Note: the PDK is modified. The flow below ran on ASAP7 with modified .lib files, in which the cells' delays, pin capacitances and power were randomly rescaled. The results are therefore not those of the original ASAP7. The other PDK files (.lef, .gds, wire RC) are unchanged.

[src/rtl/fetch_stage_pkg.sv]
// fetch_stage_pkg: shared types for the instruction-fetch stage.
//   word_t        - 32-bit machine word (PC, instruction)
//   fetch_state_t - fetch FSM states
package fetch_stage_pkg;

    typedef logic [31:0] word_t;

    typedef enum logic [1:0] {
        RUN    = 2'd0,
        SQUASH = 2'd1,
        HALTED = 2'd2
    } fetch_state_t;

endpackage

[src/rtl/fetch_stage_skid_buf.sv]
// fetch_skid_buf: 1-entry holding register for an instruction that returned
// from the icache while the IF/DC latch was stalled.
// Only built when FETCH_SKID_EN is defined.
// Ports:
//   CLK, RST            clock, async active-high reset
//   load                capture word_in/npc_in, set valid
//   drain               entry consumed, clear valid
//   clear               discard entry (redirect/halt); wins over load
//   word_in, npc_in     data to capture
//   valid, word, npc    current entry
module fetch_skid_buf
    import fetch_stage_pkg::*;
(
    input  logic  CLK,
    input  logic  RST,
    input  logic  load,
    input  logic  drain,
    input  logic  clear,
    input  word_t word_in,
    input  word_t npc_in,
    output logic  valid,
    output word_t word,
    output word_t npc
);

    always_ff @(posedge CLK or posedge RST) begin
        if (RST) begin
            valid <= 1'b0;
            word  <= '0;
            npc   <= '0;
        end else if (clear) begin
            valid <= 1'b0;
        end else if (load) begin
            valid <= 1'b1;
            word  <= word_in;
            npc   <= npc_in;
        end else if (drain) begin
            valid <= 1'b0;
        end
    end

endmodule

[src/rtl/fetch_stage.sv]
// fetch_stage: instruction-fetch stage. Owns the PC, runs the iREN/ihit
// handshake with the icache and drives the IF/DC latch inputs.
// Optional feature macro: FETCH_SKID_EN (1-entry skid buffer for stalled hits).
// Ports:
//   CLK, RST                 clock, async active-high reset
//   ihit, imemload           icache hit and returned word
//   iREN, imemaddr           icache request and address (always the PC)
//   stall, redirect,
//   redirect_pc, halt        control from hazard unit / MEM / halt detect
//   npc_i1, imemload_i1,
//   id_en, id_flushed        IF/DC latch inputs (combinational from ihit)
//   fetch_busy               a request whose data will be discarded is outstanding
module fetch_stage
    import fetch_stage_pkg::*;
#(
    parameter logic [31:0] PC_INIT = 32'h0000_0000,
    parameter int unsigned PC_STEP = 4
) (
    input  logic        CLK,
    input  logic        RST,
    input  logic        ihit,
    input  logic [31:0] imemload,
    output logic        iREN,
    output logic [31:0] imemaddr,
    input  logic        stall,
    input  logic        redirect,
    input  logic [31:0] redirect_pc,
    input  logic        halt,
    output logic [31:0] npc_i1,
    output logic [31:0] imemload_i1,
    output logic        id_en,
    output logic        id_flushed,
    output logic        fetch_busy
);

    localparam word_t STEP = word_t'(PC_STEP);

    fetch_state_t state, state_n;
    word_t        pc, pc_n, pend_pc, pend_n, pc_inc;

    assign pc_inc   = pc + STEP;   // wraps mod 2^32
    assign imemaddr = pc;

`ifdef FETCH_SKID_EN
    logic  sk_valid, sk_load, sk_drain, sk_clear;
    word_t sk_word, sk_npc;

    fetch_skid_buf u_skid (
        .CLK     (CLK),
        .RST     (RST),
        .load    (sk_load),
        .drain   (sk_drain),
        .clear   (sk_clear),
        .word_in (imemload),
        .npc_in  (pc_inc),
        .valid   (sk_valid),
        .word    (sk_word),
        .npc     (sk_npc)
    );
`endif

    always_ff @(posedge CLK or posedge RST) begin
        if (RST) begin
            state   <= RUN;
            pc      <= PC_INIT;
            pend_pc <= '0;
        end else begin
            state   <= state_n;
            pc      <= pc_n;
            pend_pc <= pend_n;
        end
    end

    always_comb begin
        state_n     = state;
        pc_n        = pc;
        pend_n      = pend_pc;
        iREN        = 1'b0;
        id_en       = 1'b0;
        id_flushed  = 1'b0;
        fetch_busy  = 1'b0;
        npc_i1      = '0;
        imemload_i1 = '0;
`ifdef FETCH_SKID_EN
        sk_load     = 1'b0;
        sk_drain    = 1'b0;
        sk_clear    = 1'b0;
`endif
        case (state)
            RUN: begin
                iREN = 1'b1;
`ifdef FETCH_SKID_EN
                // A held word means the PC already moved past it; stop
                // requesting until it has been handed to decode.
                if (sk_valid) iREN = 1'b0;
                if (halt || redirect) sk_clear = 1'b1;
`endif
                if (halt) begin
                    state_n    = HALTED;
                    id_flushed = 1'b1;
                end else if (redirect) begin
                    id_flushed = 1'b1;
`ifdef FETCH_SKID_EN
                    if (ihit || sk_valid) pc_n = redirect_pc;
`else
                    if (ihit) pc_n = redirect_pc;
`endif
                    else begin
                        // Request still in flight: wait for it before moving
                        // the address.
                        pend_n  = redirect_pc;
                        state_n = SQUASH;
                    end
                end else if (stall) begin
`ifdef FETCH_SKID_EN
                    if (!sk_valid && ihit) begin
                        sk_load = 1'b1;
                        pc_n    = pc_inc;
                    end
`endif
`ifdef FETCH_SKID_EN
                end else if (sk_valid) begin
                    id_en       = 1'b1;
                    imemload_i1 = sk_word;
                    npc_i1      = sk_npc;
                    sk_drain    = 1'b1;
`endif
                end else if (ihit) begin
                    id_en       = 1'b1;
                    imemload_i1 = imemload;
                    npc_i1      = pc_inc;
                    pc_n        = pc_inc;
                end
            end
            SQUASH: begin
                iREN       = 1'b1;
                fetch_busy = 1'b1;
                if (halt) begin
                    state_n    = HALTED;
                    id_flushed = 1'b1;
                end else begin
                    if (redirect) begin
                        pend_n     = redirect_pc;
                        id_flushed = 1'b1;
                    end
                    if (ihit) begin
                        pc_n    = redirect ? redirect_pc : pend_pc;
                        state_n = RUN;
                    end
                end
            end
            default: ;  // HALTED: everything idle until reset
        endcase
        // Outputs are forced quiet for as long as reset is held.
        if (RST) begin
            iREN        = 1'b0;
            id_en       = 1'b0;
            id_flushed  = 1'b0;
            fetch_busy  = 1'b0;
            npc_i1      = '0;
            imemload_i1 = '0;
        end
    end

endmodule

[config.mk]
export PLATFORM = asap7
export DESIGN_NAME = fetch_stage
export DESIGN_NICKNAME = d
export VERILOG_FILES = /design/src/rtl/fetch_stage_pkg.sv /design/src/rtl/fetch_stage_skid_buf.sv /design/src/rtl/fetch_stage.sv
export SDC_FILE = /design/constraint.sdc
export NUM_CORES = 1
export LEC_CHECK = 0
export ABC_AREA = 0
export BUFFER_PORTS_ARGS = -buffer_cell BUFx2_ASAP7_75t_R
export CAP_MARGIN = 10
export CELL_PAD_IN_SITES_DETAIL_PLACEMENT = 0
export CELL_PAD_IN_SITES_GLOBAL_PLACEMENT = 1
export CORE_MARGIN = 1
export CORE_UTILIZATION = 37
export CORNER = TC
export CTS_CLUSTER_SIZE = 20
export DETAILED_ROUTE_END_ITERATION = 12
export HOLD_SLACK_MARGIN = 15.0
export PLACE_DENSITY_LB_ADDON = 0.1
export REMOVE_ABC_BUFFERS = 1
export SLEW_MARGIN = 5
export SYNTH_ARGS = -nofsm -noshare
export SYNTH_HDL_FRONTEND = slang
export SYNTH_SLANG_ARGS = --single-unit
export TC_NLDM_LIB_FILES = /design/modified/asap7sc7p5t_AO_RVT_TT_nldm_211120.lib /design/modified/asap7sc7p5t_INVBUF_RVT_TT_nldm_220122.lib /design/modified/asap7sc7p5t_OA_RVT_TT_nldm_211120.lib /design/modified/asap7sc7p5t_SIMPLE_RVT_TT_nldm_211120.lib /design/modified/asap7sc7p5t_SEQ_RVT_TT_nldm_220123.lib
[constraint.sdc]
# times in ps, capacitances in fF
create_clock -name CLK -period 581 [get_ports CLK]
set_clock_uncertainty 10 [all_clocks]
set_input_delay 29.05 -clock CLK [delete_from_list [all_inputs] [get_ports CLK]]
set_output_delay 29.05 -clock CLK [all_outputs]
set_load 0.5 [all_outputs]
[asap7_excerpts/config.mk]
# Excerpt of asap7/config.mk
# The design's config.mk overrides what is set with ?=.
export DONT_USE_CELLS          = *x1p*_ASAP7* *xp*_ASAP7*
export DONT_USE_CELLS          += SDF* ICG*
export PLACE_DENSITY ?= 0.60
export MIN_ROUTING_LAYER       ?= M2
export MIN_CLK_ROUTING_LAYER   ?= M4
export MAX_ROUTING_LAYER       ?= M7
[asap7_excerpts/tech.lef]
# Excerpt of asap7/lef/asap7_tech_1x_201209.lef
LAYER M1
  TYPE ROUTING ;
  DIRECTION VERTICAL ;
  PITCH 0.036 ;
  WIDTH 0.018 ;
END M1
LAYER M2
  TYPE ROUTING ;
  DIRECTION HORIZONTAL ;
  WIDTH 0.018 ;
  PITCH 0.045 0.036 ;
END M2
LAYER M3
  TYPE ROUTING ;
  DIRECTION VERTICAL ;
  PITCH 0.036 ;
  WIDTH 0.018 ;
END M3
LAYER M4
  TYPE ROUTING ;
  DIRECTION HORIZONTAL ;
  PITCH 0.048 ;
  WIDTH 0.024 ;
END M4
LAYER M5
  TYPE ROUTING ;
  DIRECTION VERTICAL ;
  PITCH 0.048 ;
  WIDTH 0.024 ;
END M5
LAYER M6
  TYPE ROUTING ;
  DIRECTION HORIZONTAL ;
  PITCH 0.064 ;
  WIDTH 0.032 ;
END M6
LAYER M7
  TYPE ROUTING ;
  DIRECTION VERTICAL ;
  PITCH 0.064 ;
  WIDTH 0.032 ;
  TYPE ROUTING ;
  DIRECTION VERTICAL ;
END M7
# Excerpt of asap7/lef/asap7sc7p5t_28_R_1x_220121a.lef
SITE asap7sc7p5t
  CLASS CORE ;
  SIZE 0.054 BY 0.270 ;
END asap7sc7p5t
[asap7_excerpts/setRC.tcl]
# Excerpt of asap7/setRC.tcl
# kohm/um and fF/um, for estimates until the routed wires are extracted.
set_layer_rc -layer M2 -resistance 4.62311E-02 -capacitance 1.84542E-01
set_layer_rc -layer M3 -resistance 3.63251E-02 -capacitance 1.53955E-01
set_layer_rc -layer M4 -resistance 2.03083E-02 -capacitance 1.89434E-01
set_layer_rc -layer M5 -resistance 1.93005E-02 -capacitance 1.71593E-01
set_layer_rc -layer M6 -resistance 1.18619E-02 -capacitance 1.76146E-01
set_layer_rc -layer M7 -resistance 1.25311E-02 -capacitance 1.47030E-01
set_wire_rc -signal -resistance 3.23151E-02 -capacitance 1.73323E-01
set_wire_rc -clock -resistance 5.13971E-02 -capacitance 1.44549E-01
[asap7_excerpts/modified/cells.lib]
/* modified .lib (not the original values) */
/* Excerpt of the modified library that the flow read. Cells: for some kinds of gate, the type with
   the most instances after synthesis of the first run. Some cells of the worst setup path after
   synthesis of the first run are included. Delay tables are given for some arcs of that path, cut
   to the rows and columns near its slews and loads. The other tables are samples, cut to their
   first index points. All files have the units and conditions of the first. Everything else is left
   out. */
/* /design/modified/asap7sc7p5t_AO_RVT_TT_nldm_211120.lib (modified) */
library (asap7sc7p5t_AO_RVT_TT_nldm_211120) {
  delay_model : table_lookup;
  capacitive_load_unit (1,ff);
  leakage_power_unit : "1pW";
  time_unit : "1ps";
  voltage_unit : "1V";
  input_threshold_pct_fall : 50;
  input_threshold_pct_rise : 50;
  nom_voltage : 0.7;
  output_threshold_pct_fall : 50;
  output_threshold_pct_rise : 50;
  slew_lower_threshold_pct_fall : 10;
  slew_lower_threshold_pct_rise : 10;
  slew_upper_threshold_pct_fall : 90;
  slew_upper_threshold_pct_rise : 90;
  lu_table_template (delay_template_7x7_x1) {
    variable_1 : input_net_transition;
    variable_2 : total_output_net_capacitance;
  }
  cell (AO21x1_ASAP7_75t_R) {
    area : 0.08748;
    leakage_power () {
      value : 86.1464;
    }
    pin (Y) {
      direction : output;
      function : "(A1 * A2) + (B)";
      timing () {
        related_pin : "A1";
        timing_sense : positive_unate;
        timing_type : combinational;
        cell_rise (delay_template_7x7_x1) {
          index_1 ("5, 10, 20");
          index_2 ("0.72, 1.44, 2.88");
          values ( \
            "24.7379, 29.5933, 38.4161", \
            "26.3816, 31.2347, 40.0494", \
            "29.401, 34.2592, 43.0919" \
          );
        }
      }
    }
    pin (A1) {
      direction : input;
      capacitance : 0.45594;
      rise_capacitance : 0.45594;
      fall_capacitance : 0.448933;
    }
    pin (A2) {
      direction : input;
      capacitance : 0.467416;
      rise_capacitance : 0.467416;
      fall_capacitance : 0.46708;
    }
    pin (B) {
      direction : input;
      capacitance : 0.468004;
      rise_capacitance : 0.462898;
      fall_capacitance : 0.468004;
    }
  }
}
/* /design/modified/asap7sc7p5t_INVBUF_RVT_TT_nldm_220122.lib (modified) */
library (asap7sc7p5t_INVBUF_RVT_TT_nldm_211120) {
  lu_table_template (delay_template_7x7_x1) {
    variable_1 : input_net_transition;
    variable_2 : total_output_net_capacitance;
  }
  power_lut_template (power_template_7x7_x1) {
    variable_1 : input_transition_time;
    variable_2 : total_output_net_capacitance;
  }
  cell (BUFx2_ASAP7_75t_R) {
    area : 0.0729;
    leakage_power () {
      value : 106.412;
    }
    pin (Y) {
      direction : output;
      function : "A";
      timing () {
        related_pin : "A";
        timing_sense : positive_unate;
        timing_type : combinational;
        cell_rise (delay_template_7x7_x1) {
          index_1 ("5, 10, 20, 40");
          index_2 ("1.44, 2.88, 5.76");
          values ( \
            "20.5669, 24.5936, 31.8498", \
            "22.7258, 26.668, 34.0571", \
            "26.6492, 30.618, 37.8421", \
            "33.1549, 37.248, 44.5475" \
          );
        }
      }
      internal_power () {
        related_pin : "A";
        rise_power (power_template_7x7_x1) {
          index_1 ("5, 10");
          index_2 ("1.44, 2.88");
          values ( \
            "0.241572, 0.253125", \
            "0.236506, 0.247099" \
          );
        }
      }
    }
    pin (A) {
      direction : input;
      capacitance : 0.357967;
      rise_capacitance : 0.357967;
      fall_capacitance : 0.357934;
    }
  }
  cell (INVx1_ASAP7_75t_R) {
    area : 0.04374;
    leakage_power () {
      value : 32.23;
    }
    pin (Y) {
      direction : output;
      function : "!A";
      timing () {
        related_pin : "A";
        timing_sense : negative_unate;
        timing_type : combinational;
        cell_rise (delay_template_7x7_x1) {
          index_1 ("5, 10");
          index_2 ("11.52, 23.04, 46.08");
          values ( \
            "70.0645, 134.07, 262.036", \
            "72.5325, 136.451, 264.412" \
          );
        }
      }
    }
    pin (A) {
      direction : input;
      capacitance : 0.464946;
      rise_capacitance : 0.464946;
      fall_capacitance : 0.464735;
    }
  }
}
/* /design/modified/asap7sc7p5t_OA_RVT_TT_nldm_211120.lib (modified) */
library (asap7sc7p5t_OA_RVT_TT_nldm_211120) {
  lu_table_template (delay_template_7x7_x1) {
    variable_1 : input_net_transition;
    variable_2 : total_output_net_capacitance;
  }
  cell (OA21x2_ASAP7_75t_R) {
    area : 0.10206;
    leakage_power () {
      value : 142.258;
    }
    pin (Y) {
      direction : output;
      function : "(A1 * B) + (A2 * B)";
      timing () {
        related_pin : "A1";
        timing_sense : positive_unate;
        timing_type : combinational;
        cell_rise (delay_template_7x7_x1) {
          index_1 ("5, 10");
          index_2 ("1.44, 2.88, 5.76");
          values ( \
            "37.4421, 43.9886, 55.3511", \
            "40.1418, 46.6839, 58.0323" \
          );
        }
      }
    }
    pin (A1) {
      direction : input;
      capacitance : 0.4382;
      rise_capacitance : 0.432245;
      fall_capacitance : 0.4382;
    }
    pin (A2) {
      direction : input;
      capacitance : 0.462064;
      rise_capacitance : 0.4613;
      fall_capacitance : 0.462064;
    }
    pin (B) {
      direction : input;
      capacitance : 0.452397;
      rise_capacitance : 0.452397;
      fall_capacitance : 0.446438;
    }
  }
}
/* /design/modified/asap7sc7p5t_SIMPLE_RVT_TT_nldm_211120.lib (modified) */
library (asap7sc7p5t_SIMPLE_RVT_TT_nldm_211120) {
  lu_table_template (delay_template_7x7_x1) {
    variable_1 : input_net_transition;
    variable_2 : total_output_net_capacitance;
  }
  power_lut_template (power_template_7x7_x1) {
    variable_1 : input_transition_time;
    variable_2 : total_output_net_capacitance;
  }
  cell (AND2x2_ASAP7_75t_R) {
    area : 0.08748;
    leakage_power () {
      value : 71.8973;
    }
    pin (Y) {
      direction : output;
      function : "(A * B)";
      timing () {
        related_pin : "B";
        timing_sense : positive_unate;
        timing_type : combinational;
        cell_rise (delay_template_7x7_x1) {
          index_1 ("160, 320");
          index_2 ("1.44, 2.88");
          values ( \
            "56.43, 61.3567", \
            "69.9643, 75.5777" \
          );
        }
      }
      internal_power () {
        related_pin : "B";
        rise_power (power_template_7x7_x1) {
          index_1 ("5, 10");
          index_2 ("1.44, 2.88");
          values ( \
            "0.171595, 0.179364", \
            "0.168281, 0.175964" \
          );
        }
      }
    }
    pin (A) {
      direction : input;
      capacitance : 0.318995;
      rise_capacitance : 0.318995;
      fall_capacitance : 0.310268;
    }
    pin (B) {
      direction : input;
      capacitance : 0.347373;
      rise_capacitance : 0.347176;
      fall_capacitance : 0.347373;
    }
  }
  cell (AND3x1_ASAP7_75t_R) {
    area : 0.08748;
    pin (Y) {
      direction : output;
      function : "(A * B * C)";
      timing () {
        related_pin : "B";
        timing_sense : positive_unate;
        timing_type : combinational;
        cell_rise (delay_template_7x7_x1) {
          index_1 ("10, 20, 40");
          index_2 ("0.72, 1.44");
          values ( \
            "30.3661, 35.0774", \
            "33.216, 37.9003", \
            "38.1223, 42.9671" \
          );
        }
      }
    }
    pin (A) {
      direction : input;
      capacitance : 0.389238;
      rise_capacitance : 0.388807;
      fall_capacitance : 0.389238;
    }
    pin (B) {
      direction : input;
      capacitance : 0.36499;
      rise_capacitance : 0.36499;
      fall_capacitance : 0.357127;
    }
    pin (C) {
      direction : input;
      capacitance : 0.364511;
      rise_capacitance : 0.364511;
      fall_capacitance : 0.355923;
    }
  }
  cell (AND5x1_ASAP7_75t_R) {
    area : 0.11664;
    pin (Y) {
      direction : output;
      function : "(A * B * C * D * E)";
      timing () {
        related_pin : "D";
        timing_sense : positive_unate;
        timing_type : combinational;
        cell_rise (delay_template_7x7_x1) {
          index_1 ("20, 40");
          index_2 ("5.76, 11.52, 23.04");
          values ( \
            "79.4338, 109.096, 166.622", \
            "83.3112, 112.969, 170.511" \
          );
        }
      }
    }
    pin (A) {
      direction : input;
      capacitance : 0.3402;
      rise_capacitance : 0.338938;
      fall_capacitance : 0.3402;
    }
    pin (B) {
      direction : input;
      capacitance : 0.308657;
      rise_capacitance : 0.308657;
      fall_capacitance : 0.301607;
    }
    pin (C) {
      direction : input;
      capacitance : 0.308044;
      rise_capacitance : 0.308044;
      fall_capacitance : 0.300225;
    }
    pin (D) {
      direction : input;
      capacitance : 0.308994;
      rise_capacitance : 0.308994;
      fall_capacitance : 0.300476;
    }
    pin (E) {
      direction : input;
      capacitance : 0.333316;
      rise_capacitance : 0.333316;
      fall_capacitance : 0.324136;
    }
  }
  cell (NAND2x1_ASAP7_75t_R) {
    area : 0.08748;
    leakage_power () {
      value : 52.9166;
    }
    pin (Y) {
      direction : output;
      function : "(!A) + (!B)";
      timing () {
        related_pin : "A";
        timing_sense : negative_unate;
        timing_type : combinational;
        cell_rise (delay_template_7x7_x1) {
          index_1 ("5, 10, 20");
          index_2 ("0.72, 1.44, 2.88");
          values ( \
            "18.575, 23.8809, 34.2298", \
            "21.6456, 27.1257, 37.44", \
            "28.1938, 33.5706, 44.0127" \
          );
        }
      }
    }
    pin (A) {
      direction : input;
      capacitance : 0.792146;
      rise_capacitance : 0.792146;
      fall_capacitance : 0.763177;
    }
    pin (B) {
      direction : input;
      capacitance : 0.792265;
      rise_capacitance : 0.791074;
      fall_capacitance : 0.792265;
    }
  }
  cell (NOR2x1_ASAP7_75t_R) {
    area : 0.08748;
    leakage_power () {
      value : 51.6996;
    }
    pin (Y) {
      direction : output;
      function : "(!A * !B)";
      timing () {
        related_pin : "A";
        timing_sense : negative_unate;
        timing_type : combinational;
        cell_rise (delay_template_7x7_x1) {
          index_1 ("5, 10, 20");
          index_2 ("0.72, 1.44");
          values ( \
            "12.7247, 16.5714", \
            "14.7862, 18.6633", \
            "18.0593, 22.3734" \
          );
        }
      }
    }
    pin (A) {
      direction : input;
      capacitance : 0.961306;
      rise_capacitance : 0.925193;
      fall_capacitance : 0.961306;
    }
    pin (B) {
      direction : input;
      capacitance : 0.976493;
      rise_capacitance : 0.976493;
      fall_capacitance : 0.974122;
    }
  }
  cell (OR3x1_ASAP7_75t_R) {
    area : 0.08748;
    leakage_power () {
      value : 84.9564;
    }
    pin (Y) {
      direction : output;
      function : "(A) + (B) + (C)";
      timing () {
        related_pin : "A";
        timing_sense : positive_unate;
        timing_type : combinational;
        cell_rise (delay_template_7x7_x1) {
          index_1 ("5, 10");
          index_2 ("0.72, 1.44, 2.88");
          values ( \
            "25.0128, 30.7662, 41.6997", \
            "28.1632, 33.9056, 44.8564" \
          );
        }
      }
    }
    pin (A) {
      direction : input;
      capacitance : 0.408141;
      rise_capacitance : 0.408141;
      fall_capacitance : 0.406694;
    }
    pin (B) {
      direction : input;
      capacitance : 0.381613;
      rise_capacitance : 0.373803;
      fall_capacitance : 0.381613;
    }
    pin (C) {
      direction : input;
      capacitance : 0.38181;
      rise_capacitance : 0.373271;
      fall_capacitance : 0.38181;
    }
  }
  cell (TIEHIx1_ASAP7_75t_R) {
    area : 0.04374;
    leakage_power () {
      value : 0.455953;
    }
    pin (H) {
      direction : output;
      function : "1";
    }
  }
  cell (XNOR2x2_ASAP7_75t_R) {
    area : 0.16038;
    leakage_power () {
      value : 118.269;
    }
    pin (Y) {
      direction : output;
      function : "(A * B) + (!A * !B)";
      timing () {
        related_pin : "A";
        timing_sense : positive_unate;
        timing_type : combinational;
        when : "B";
        cell_rise (delay_template_7x7_x1) {
          index_1 ("5, 10");
          index_2 ("1.44, 2.88, 5.76");
          values ( \
            "27.2598, 31.8603, 39.7608", \
            "28.6971, 33.297, 41.199" \
          );
        }
      }
    }
    pin (A) {
      direction : input;
      capacitance : 0.84621;
      rise_capacitance : 0.842502;
      fall_capacitance : 0.84621;
    }
    pin (B) {
      direction : input;
      capacitance : 0.818103;
      rise_capacitance : 0.818103;
      fall_capacitance : 0.72712;
    }
  }
}
/* /design/modified/asap7sc7p5t_SEQ_RVT_TT_nldm_220123.lib (modified) */
library (asap7sc7p5t_SEQ_RVT_TT_nldm_220123) {
  lu_table_template (delay_template_7x7) {
    variable_1 : input_net_transition;
    variable_2 : total_output_net_capacitance;
  }
  power_lut_template (passive_power_template_7x1) {
    variable_1 : input_transition_time;
  }
  cell (DFFASRHQNx1_ASAP7_75t_R) {
    area : 0.37908;
    leakage_power () {
      value : 279.898;
    }
    pin (QN) {
      direction : output;
      function : "IQN";
      timing () {
        related_pin : "CLK";
        timing_sense : non_unate;
        timing_type : rising_edge;
        cell_rise (delay_template_7x7) {
          index_1 ("5, 10, 20");
          index_2 ("0.72, 1.44, 2.88");
          values ( \
            "88.2119, 97.1329, 111.803", \
            "91.1784, 100.096, 114.776", \
            "96.9497, 105.897, 120.562" \
          );
        }
      }
    }
    pin (CLK) {
      direction : input;
      capacitance : 0.439754;
      rise_capacitance : 0.439754;
      fall_capacitance : 0.438041;
      internal_power () {
        when : "(!D * !RESETN * !SETN * !QN)";
        rise_power (passive_power_template_7x1) {
          index_1 ("5, 10, 20");
          values ( \
            "0.296386, 0.29316, 0.287743" \
          );
        }
      }
    }
    pin (D) {
      direction : input;
      capacitance : 0.533595;
      rise_capacitance : 0.533595;
      fall_capacitance : 0.530817;
    }
    pin (RESETN) {
      direction : input;
      capacitance : 0.7028;
      rise_capacitance : 0.7028;
      fall_capacitance : 0.700458;
    }
    pin (SETN) {
      direction : input;
      capacitance : 1.02548;
      rise_capacitance : 1.02338;
      fall_capacitance : 1.02548;
    }
    ff (IQN,IQNN) {
      clear : "!SETN";
      clocked_on : "CLK";
      next_state : "!D";
      preset : "!RESETN";
    }
  }
}
(results with the modified .lib)
# Yosys cells after proc, flatten, opt, wreduce, memory -nomap -nowiden
# Cells that the tools add are included.
[totals] reg_bits=66 latch_bits=0 ram_bits=0 mem_bits_ro=0 in_bits=70 word_cells=68 memories=0
[op_classes] addsub=1 mul=0 div=0 n_lt_le_gt_ge=0 eq_ne=12 shifts=0 muxes=46 bitwise_logic=0 reduce_logical=6
[op_table] cell="$mux W32" n=24
[op_table] cell="$pmux W32 S2" n=2
[op_table] cell="$add A32 B3 Y32 const B" n=1
[op_table] cell="$ne A3 B3 Y1 const B" n=6
[op_table] cell="$mux W1" n=14
[op_table] cell="$mux W2" n=5
[op_table] cell="$ne A2 B2 Y1 const B" n=5
[op_table] cell="$reduce_and A7 Y1" n=1
[op_table] cell="$reduce_and A5 Y1" n=1
[op_table] cell="$pmux W2 S2" n=1
[op_table] cell="$reduce_and A4 Y1" n=1
[op_table] cell="$eq A2 B1 Y1 const B" n=1
[op_table] cell="$logic_not A2 Y1" n=1
[op_table] cell="$reduce_bool A2 Y1" n=1
[op_table] cell="$reduce_or A2 Y1" n=1

# Longest topological paths before layout
# Gate-level depths: netlist of the first run.
[depth] depth_word=7 mapped_depth=9 mapped_depth_nobuf=5

# Worst setup path after synthesis of the first run
# OpenSTA, ideal clock, no wires.
[synth_timing] path_kind="input to output" start="input port RST" end="output port npc_i1[18]" arrival_time_ps=561.6 t_required_ps=542.0 setup_slack_ps=-19.7 cell_stages=7 n_path_buf=3 cell_sequence="INVx1 -> AND2x2 -> AND5x1 -> BUFx2 -> BUFx2 -> AND3x1 -> BUFx2"
[synth_via] elab_chain_cells=1
[synth_lines] element="start: declaration" line_no="fetch_stage.sv:20" text="input logic RST,"
[synth_lines] element="$mux W32" line_no="fetch_stage.sv:155" text="if (RST) begin"
[synth_lines] element="end: declaration" line_no="fetch_stage.sv:29" text="output logic [31:0] npc_i1,"
# No other way between the ends.

# Final worst setup path of the first run
[layout_timing] start="register pc[19], in the netlist imemaddr[19]" end="output port npc_i1[31]"
[layout_via] elab_chain_cells=7
[layout_lines] element="start: declaration" line_no="fetch_stage.sv:39" text="word_t pc, pc_n, pend_pc, pend_n, pc_inc;"
[layout_lines] element="start signal: assignment" line_no="fetch_stage.sv:69" text="pc <= pc_n;"
[layout_lines] element="$add A32 B3 Y32" line_no="fetch_stage.sv:41" text="assign pc_inc = pc + STEP;"
[layout_lines] element="$mux W32" line_no="fetch_stage.sv:128" text="end else if (ihit) begin"
[layout_lines] element="$mux W32" line_no="fetch_stage.sv:114" text="end else if (stall) begin"
[layout_lines] element="$mux W32" line_no="fetch_stage.sv:101" text="end else if (redirect) begin"
[layout_lines] element="$mux W32" line_no="fetch_stage.sv:98" text="if (halt) begin"
[layout_lines] element="$mux W32" line_no="fetch_stage.sv:89" text="case (state)"
[layout_lines] element="$mux W32" line_no="fetch_stage.sv:155"
# No other way between the ends.

# Use of the excerpt's cells after synthesis of the first run
[synth_cell_usage] cell="BUFx2" n=83 area_um2=6.051
[synth_cell_usage] cell="DFFASRHQNx1" n=66 area_um2=25.019
[synth_cell_usage] cell="INVx1" n=56 area_um2=2.449
[synth_cell_usage] cell="AND2x2" n=54 area_um2=4.724
[synth_cell_usage] cell="AO21x1" n=53 area_um2=4.636
[synth_cell_usage] cell="NOR2x1" n=46 area_um2=4.024
[synth_cell_usage] cell="NAND2x1" n=39 area_um2=3.412
[synth_cell_usage] cell="AND3x1" n=32 area_um2=2.799
[synth_cell_usage] cell="OR3x1" n=21 area_um2=1.837
[synth_cell_usage] cell="OA21x2" n=19 area_um2=1.939
[synth_cell_usage] cell="XNOR2x2" n=6 area_um2=0.962
[synth_cell_usage] cell="AND5x1" n=1 area_um2=0.117
[synth_cell_usage] cell="TIEHIx1" n=1 area_um2=0.044
[synth_cell_usage] cell="other types (20)" n=104 area_um2=13.195
[synth_cell_usage] cell="all cells" n=581 area_um2=71.209

# Cell delays on the worst setup path before layout of the first run
# OpenSTA, ideal clock, no wires.
[synth_path_start] path_kind="input to output" port_arrival_ps=29.0
[synth_arcs] cell="INVx1" arc="A to Y" edge_in_out="fall to rise" in_slew_ps=0.0 fanout=68 load_cap_fF=47.10 arc_delay_ps=265.3 out_arrival_ps=294.4
[synth_arcs] cell="AND2x2" arc="B to Y" edge_in_out="rise to rise" in_slew_ps=580.3 fanout=3 load_cap_fF=1.26 arc_delay_ps=91.1 out_arrival_ps=385.5
[synth_arcs] cell="AND5x1" arc="D to Y" edge_in_out="rise to rise" in_slew_ps=32.8 fanout=2 load_cap_fF=0.72 arc_delay_ps=55.9 out_arrival_ps=441.4
[synth_arcs] cell="BUFx2" arc="A to Y" edge_in_out="rise to rise" in_slew_ps=21.2 fanout=10 load_cap_fF=3.61 arc_delay_ps=32.8 out_arrival_ps=474.3
[synth_arcs] cell="BUFx2" arc="A to Y" edge_in_out="rise to rise" in_slew_ps=23.9 fanout=10 load_cap_fF=3.65 arc_delay_ps=33.9 out_arrival_ps=508.2
[synth_arcs] cell="AND3x1" arc="B to Y" edge_in_out="rise to rise" in_slew_ps=24.2 fanout=1 load_cap_fF=0.36 arc_delay_ps=31.9 out_arrival_ps=540.0
[synth_arcs] cell="BUFx2" arc="A to Y" edge_in_out="rise to rise" in_slew_ps=13.7 fanout=1 load_cap_fF=0.50 arc_delay_ps=21.6 out_arrival_ps=561.6
[synth_path_end] arrival_time_ps=561.6 t_required_ps=542.0 setup_slack_ps=-19.7

(results with the modified .lib)
==> results of run 1 <==
worst max-delay path, stage by stage, from the launching register on:
cell and delay [ps]:
DFFASRHQNx1 115, OR4x1 96, OR5x1 112, OR4x1 95, BUFx6f 31, XNOR2x2 33
AND2x2 24, BUFx3 20
cell families after synthesis:
group	after synthesis	synth area share [%]
flops	66	35.1
compound gates	139	22.2
buf+inv	143	12.6
xor+xnor	7	1.58
simple gates	225	28.5
other cells	1	0.0614
sequential cells by signal, summed over array words and instances (netlist names):
| name | count |
|---|---|
| pend_pc | 32 |
| imemaddr | 32 |
| state | 2 |
routing by layer:
| metal | share of wire, % | routed length, um | global-route usage (%) |
|---|---|---|---|
| M5 | 2.8 | 58 | 2.14 |
| M3 | 48 | 998 | 20.0 |
| M6 | 0 | 0 | 0 |
| M7 | 0 | 0 | 0 |
| M4 | 11 | 227 | 3.07 |
| M2 | 38 | 791 | 22.6 |
report_power, final:
part / switching [uW] / internal, uW / leakage [uW]
registers: 8.90 / 140 / 0.0119
logic: 40.0 / 77.8 / 0.0637
clock network: 49.6 / 49.6 / 0.00130
timing repair:
item / 4_1_cts / 5_1_grt
hold buffers: 103 / 0
endpoints found under the hold margin: 118 / 0
setup endpoints to repair: 21 / 24
pin swaps: 19 / 12
setup buffers: 16 / 7
gates resized for setup: 14 / 14
Yosys cell counts (2+ instances only):
cell type | number | area share (%)
OR3x1 | 21 | 2.6
OAI21x1 | 9 | 1.5
OAI22x1 | 3 | 0.61
OA211x2 | 7 | 1.1
OA222x2 | 7 | 1.7
BUFx3 | 2 | 0.25
INVx1 | 56 | 3.4
OR2x2 | 7 | 0.86
AO32x1 | 4 | 0.66
AO22x1 | 2 | 0.37
OA21x2 | 19 | 2.7
AND2x2 | 54 | 6.6
DFFASRHQNx1 | 66 | 35
OR5x1 | 3 | 0.49
AO222x2 | 3 | 0.74
AO21x1 | 53 | 6.5
BUFx2 | 83 | 8.5
AO221x1 | 8 | 1.6
OR4x1 | 19 | 2.7
AND3x1 | 32 | 3.9
AOI22x1 | 8 | 1.6
AOI21x1 | 8 | 1.3
NOR3x1 | 2 | 0.45
NOR2x1 | 46 | 5.7
NAND2x1 | 39 | 4.8
OA22x2 | 8 | 1.6
XNOR2x2 | 6 | 1.4
final cells by class:
cell class	count	area, um2	area share (%)
inverters	56	2.48	2.43
multi-input cells	371	37.7	36.9
well taps	102	2.97	2.91
repair buffers	335	29.5	28.9
clock buffers	10	1.04	1.01
tie cells	66	2.89	2.83
flip-flops and latches	66	25.0	24.5
clock inverters	6	0.481	0.471
worst max path at each step:
stage                              end  slack [ps]  cells past startpoint
after global routing        npc_i1[31]         -76                      7
after detailed placement    npc_i1[21]         -30                      7
final                       npc_i1[31]         -57                      7
after floorplan           imemaddr[12]        -116                      5
after global placement      npc_i1[21]         -30                      7
after CTS                   npc_i1[31]         -61                      8
metrics by stage:
| step | TNS (ps) | total power, uW |
|---|---|---|
| 2_1_floorplan | -7452 | 206 |
| 3_3_place_gp | -102 | 248 |
| 3_5_place_dp | -108 | 249 |
| 4_1_cts | -620 | 364 |
| 5_1_grt | -906 | 377 |
| 6_report | -596 | 366 |
==> flow_metrics.tcl, run 1 <==
set metrics [dict create \
    setup_ws_ps -57.1 \
    report.final.hold_viol_count 0 \
    totalWireLength_mm 2.08 \
    r2r-end "imemaddr[18]" \
    cts_buffers 9 \
    whs_ps 19.6 \
    routedWlPerCell_um 2.05 \
    grt_pass1_vias 6146 \
    rows 51 \
    hp-start "redirect_pc[24]" \
    synth_warnings 1 \
    powerDensity_mw_per_mm2 3580 \
    final.min_clock_period_ps 638 \
    placed_cell_area_um2 88.7 \
    timing.final.crit_share_pct 110 \
    min_path_type "in2reg" \
    cap_viol_max_count 0 \
    insertion_delay_ps 74 \
    grt-ovfl-total 0 \
    cp_data_required_time_ps 542 \
    worstHoldEndpoint "imemaddr[24]" \
    io_buffers 169 \
    cts_buffer_depth 2 \
    end_kind "output pin" \
    slew_headroom_pct 56.0 \
    reg2reg_slack_ps 6 \
    syn_to_final_growth_pct 43.3 \
    die-area_um2 252 \
    start_kind "register" \
    setup_viol 18 \
    gp_congestion 0.563 \
    holdPathStages 5 \
    p_leak_uw 0.0768 \
    ff2ff_path_depth 9 \
    vias_per_cell 6.54 \
    synthFlopType "DFFASRHQNx1" \
    violations "setup timing" \
    grt_max_degree 68 \
    core_um2 190 \
    h-tree-depth 3 \
    dp_cells 870 \
    critPathLaunch "imemaddr[19]" \
    utilization_pct 53.6 \
    status "finished with violations" \
    cts.sinks 66 \
    rsz0062_at_grt "true" \
    max_slew.worst_pin.slew_ps 141 \
    crit_type "reg2out" \
    drtPass1Iterations 4 \
    diodes 0 \
    drv_slew 0 \
    start_util_pct 37.4 \
    drc 0 \
    fillerInstances 1083 \
    ir_worst_vdd_uv 1160 \
    cts_tree "done" \
    ys_types 33 \
    cts-root-buf "BUFx4" \
    track_usage_pct 9.80 \
    antenna_left 0 \
    dpl.hpwl_mm 1.42 \
    synthCells 581 \
    cp_data_arrival_time_ps 599 \
    ys_async_sr_fraction_pct 100 \
    drive_above_1_share_pct 51.5 \
    syn_avg_cell_area_um2 0.123 \
    vias 6620 \
    die_h_um 15.9 \
    die_w_um 15.9 \
    path_clk_slew_ps 27 \
    drt_iter0_markers 144 \
    fmax_mhz 1570 \
    synth_seq_cells 66 \
    synth-seq-area-share_pct 35.1 \
    nets 975 \
    pre_cts_ws_ps -30.1 \
    rr_startpoint "imemaddr[4]" \
    crit_fanout 4 \
    final_cell_mix "254 x BUFx2, 66 x DFFASRHQNx1, 66 x TIEHIx1" \
    finalNonFillerCells 1012 \
    final_common_cell "BUFx2" \
    syn-cell-area_um2 71.2 \
    final_cell_area_um2 102 \
    pin_count 170 \
    grt_pass1_wl_mm 3.10 \
]
(Power assumes the default switching activity.)
==> run 2, diff against run 1 <==
--- a/config.mk
+++ b/config.mk
@@ -13,6 +13,7 @@
 export CORE_MARGIN = 1
 export CORE_UTILIZATION = 37
 export CORNER = TC
+export CTS_BUF_LIST = BUFx4_ASAP7_75t_R BUFx8_ASAP7_75t_R
 export CTS_CLUSTER_SIZE = 20
 export DETAILED_ROUTE_END_ITERATION = 12
 export HOLD_SLACK_MARGIN = 15.0
(results with the modified .lib)
==> run 2 against run 1 <==
  * The run still ends with setup timing unresolved
  * Global-route usage unchanged
  * Maximum frequency increased by 0.11%
  * Worst setup slack improved by 0.69 ps
  * Critical path type unchanged
  * Largest power group unchanged
==> flow_metrics.tcl, run 2 (synthesis gave the netlist of run 1 again) <==
set metrics [dict create \
    cts.sinks 66 \
    fin_setup_tns_ps -597 \
    grt_max_degree 68 \
    end_kind "output pin" \
    p_leak_uw 0.0767 \
    vias 6612 \
    cap_viol_max_count 0 \
    routedWlPerCell_um 2.05 \
    drtPass1Iterations 4 \
    multi_input_area_um2 37.7 \
    pin_count 170 \
    core_um2 190 \
    drive_above_1_share_pct 51.4 \
    cp_data_required_time_ps 542 \
    crit_path_end "npc_i1[31]" \
    r2r-end "imemaddr[18]" \
    setup_ws_ps -56.4 \
    status "finished with violations" \
    grt_pass1_wl_mm 3.10 \
    rr_startpoint "imemaddr[10]" \
    wl_m4_um 225 \
    io_buffers 169 \
    start_util_pct 37.4 \
    dp_cells 870 \
    track_usage_pct 9.80 \
    highest_layer "M5" \
    ir_worst_vdd_uv 1010 \
    slew_headroom_pct 57.2 \
    reg2reg_slack_ps 4 \
    grt_pass1_vias 6146 \
    antenna_left 0 \
    switchingPower_uw 98.5 \
    power.internal_uw 262 \
    fmax_mhz 1570 \
    die_h_um 15.9 \
    powerDensity_mw_per_mm2 3540 \
    final_common_cell "BUFx2" \
    drt_iter0_markers 134 \
    power_frac_comb_pct 32.6 \
    cp_data_arrival_time_ps 598 \
    ff2ff_path_depth 8 \
    h-tree-depth 3 \
    finalNonFillerCells 1012 \
    vias_per_cell 6.53 \
    diodes 0 \
    final.min_clock_period_ps 637 \
    insertion_delay_ps 75 \
    nets 975 \
    routed-wl-m3_um 996 \
    seq_power_share_pct 41.2 \
    final_cell_mix "254 x BUFx2, 66 x DFFASRHQNx1, 66 x TIEHIx1" \
    setup_viol 18 \
    rows 51 \
    violations "setup timing" \
    swShare_pct 27.3 \
    die-area_um2 252 \
    min_path_type "in2reg" \
    cts-root-buf "BUFx4" \
    drv_slew 0 \
    grt-ovfl-total 0 \
    start_kind "register" \
    clockPowerShare_pct 26.2 \
    path_clk_slew_ps 27 \
    register_area_um2 25.0 \
    critPathLaunch "imemaddr[19]" \
    rsz0062_at_grt "true" \
    cts_tree "done" \
    cts_buffer_depth 2 \
    timing.final.crit_share_pct 110 \
    max_slew.worst_pin.slew_ps 137 \
    totalWireLength_mm 2.07 \
    syn_to_final_growth_pct 43.2 \
    crit_fanout 4 \
    die_w_um 15.9 \
    dpl.hpwl_mm 1.42 \
    drc 0 \
    crit_type "reg2out" \
    pre_cts_ws_ps -30.1 \
    cts_buffers 9 \
    detail_route.wirelength.m2_um 786 \
    gp_congestion 0.563 \
    fillerInstances 1085 \
    report.final.hold_viol_count 0 \
]
[run 2: cell count changes in the layout (fill, tap and decap cells not counted), sizes merged]
cell | previous run | this run
BUF | 345 | 344
INV | 62 | 63
[run 2: power by group through the flow]
stage | Clock, uW | Combinational, uW | Sequential [uW]
2_1_floorplan | 0 | 51.5 | 155
6_report | 94.5 | 118 | 149
3_5_place_dp | 0 | 96.6 | 152
4_1_cts | 95.5 | 115 | 149
5_1_grt | 100 | 123 | 149
3_3_place_gp | 0 | 96.0 | 152
[run 2: metal layers]
| metal | up-vias | global-route usage (%) |
|---|---|---|
| M3 | 422 | 20.0 |
| M2 | 3601 | 22.6 |
| M4 | 78 | 2.74 |
| M5 | 0 | 2.48 |
| M6 | 0 | 0 |
| M1 | 2511 | - |
| M7 | - | 0 |
[run 2: stage by stage]
stage / utilization [%] / hold slack [ps] / instance area (um2) / power (uW)
6_report: 53.6 / 19.5 / 102 / 361
5_1_grt: 53.6 / 18.7 / 102 / 372
4_1_cts: 52.7 / 16.7 / 100 / 359
3_5_place_dp: 46.6 / 51.8 / 88.7 / 249
3_3_place_gp: 46.6 / 51.2 / 88.7 / 248
2_1_floorplan: - / 29.0 / 67.6 / 206
[run 2: worst min path at each step]
stage	slack, ps	depth (start not counted)	endpoint	startpoint
5_1_grt	19	5	imemaddr[24]	redirect_pc[24]
4_1_cts	17	5	imemaddr[24]	redirect_pc[24]
3_3_place_gp	51	2	pend_pc[4]	redirect_pc[4]
6_report	19	5	imemaddr[24]	redirect_pc[24]
3_5_place_dp	52	2	pend_pc[4]	redirect_pc[4]
2_1_floorplan	29	1	pend_pc[23]	redirect_pc[23]
[run 2: repair_timing]
action	CTS	global route
hold endpoints to repair	118	0
hold buffers	103	0
gates resized for setup	14	14
setup endpoints to repair	21	24
pin swaps	19	12
setup buffers	16	7
[run 2: area by class of cell]
| class | instances | area share, % |
|---|---|---|
| clock buffers | 9 | 0.901 |
| clock inverters | 7 | 0.515 |
| inverters | 56 | 2.43 |
| multi-input cells | 371 | 36.9 |
| well taps | 102 | 2.92 |
| repair buffers | 335 | 28.9 |
| tie cells | 66 | 2.83 |
| flip-flops and latches | 66 | 24.5 |
[run 2: worst max-delay path, stage by stage, from the launching register on]
cell	delay, ps
DFFASRHQNx1	115
OR4x1	96
OR5x1	111
OR4x1	95
BUFx6f	31
XNOR2x2	33
AND2x2	24
BUFx3	20
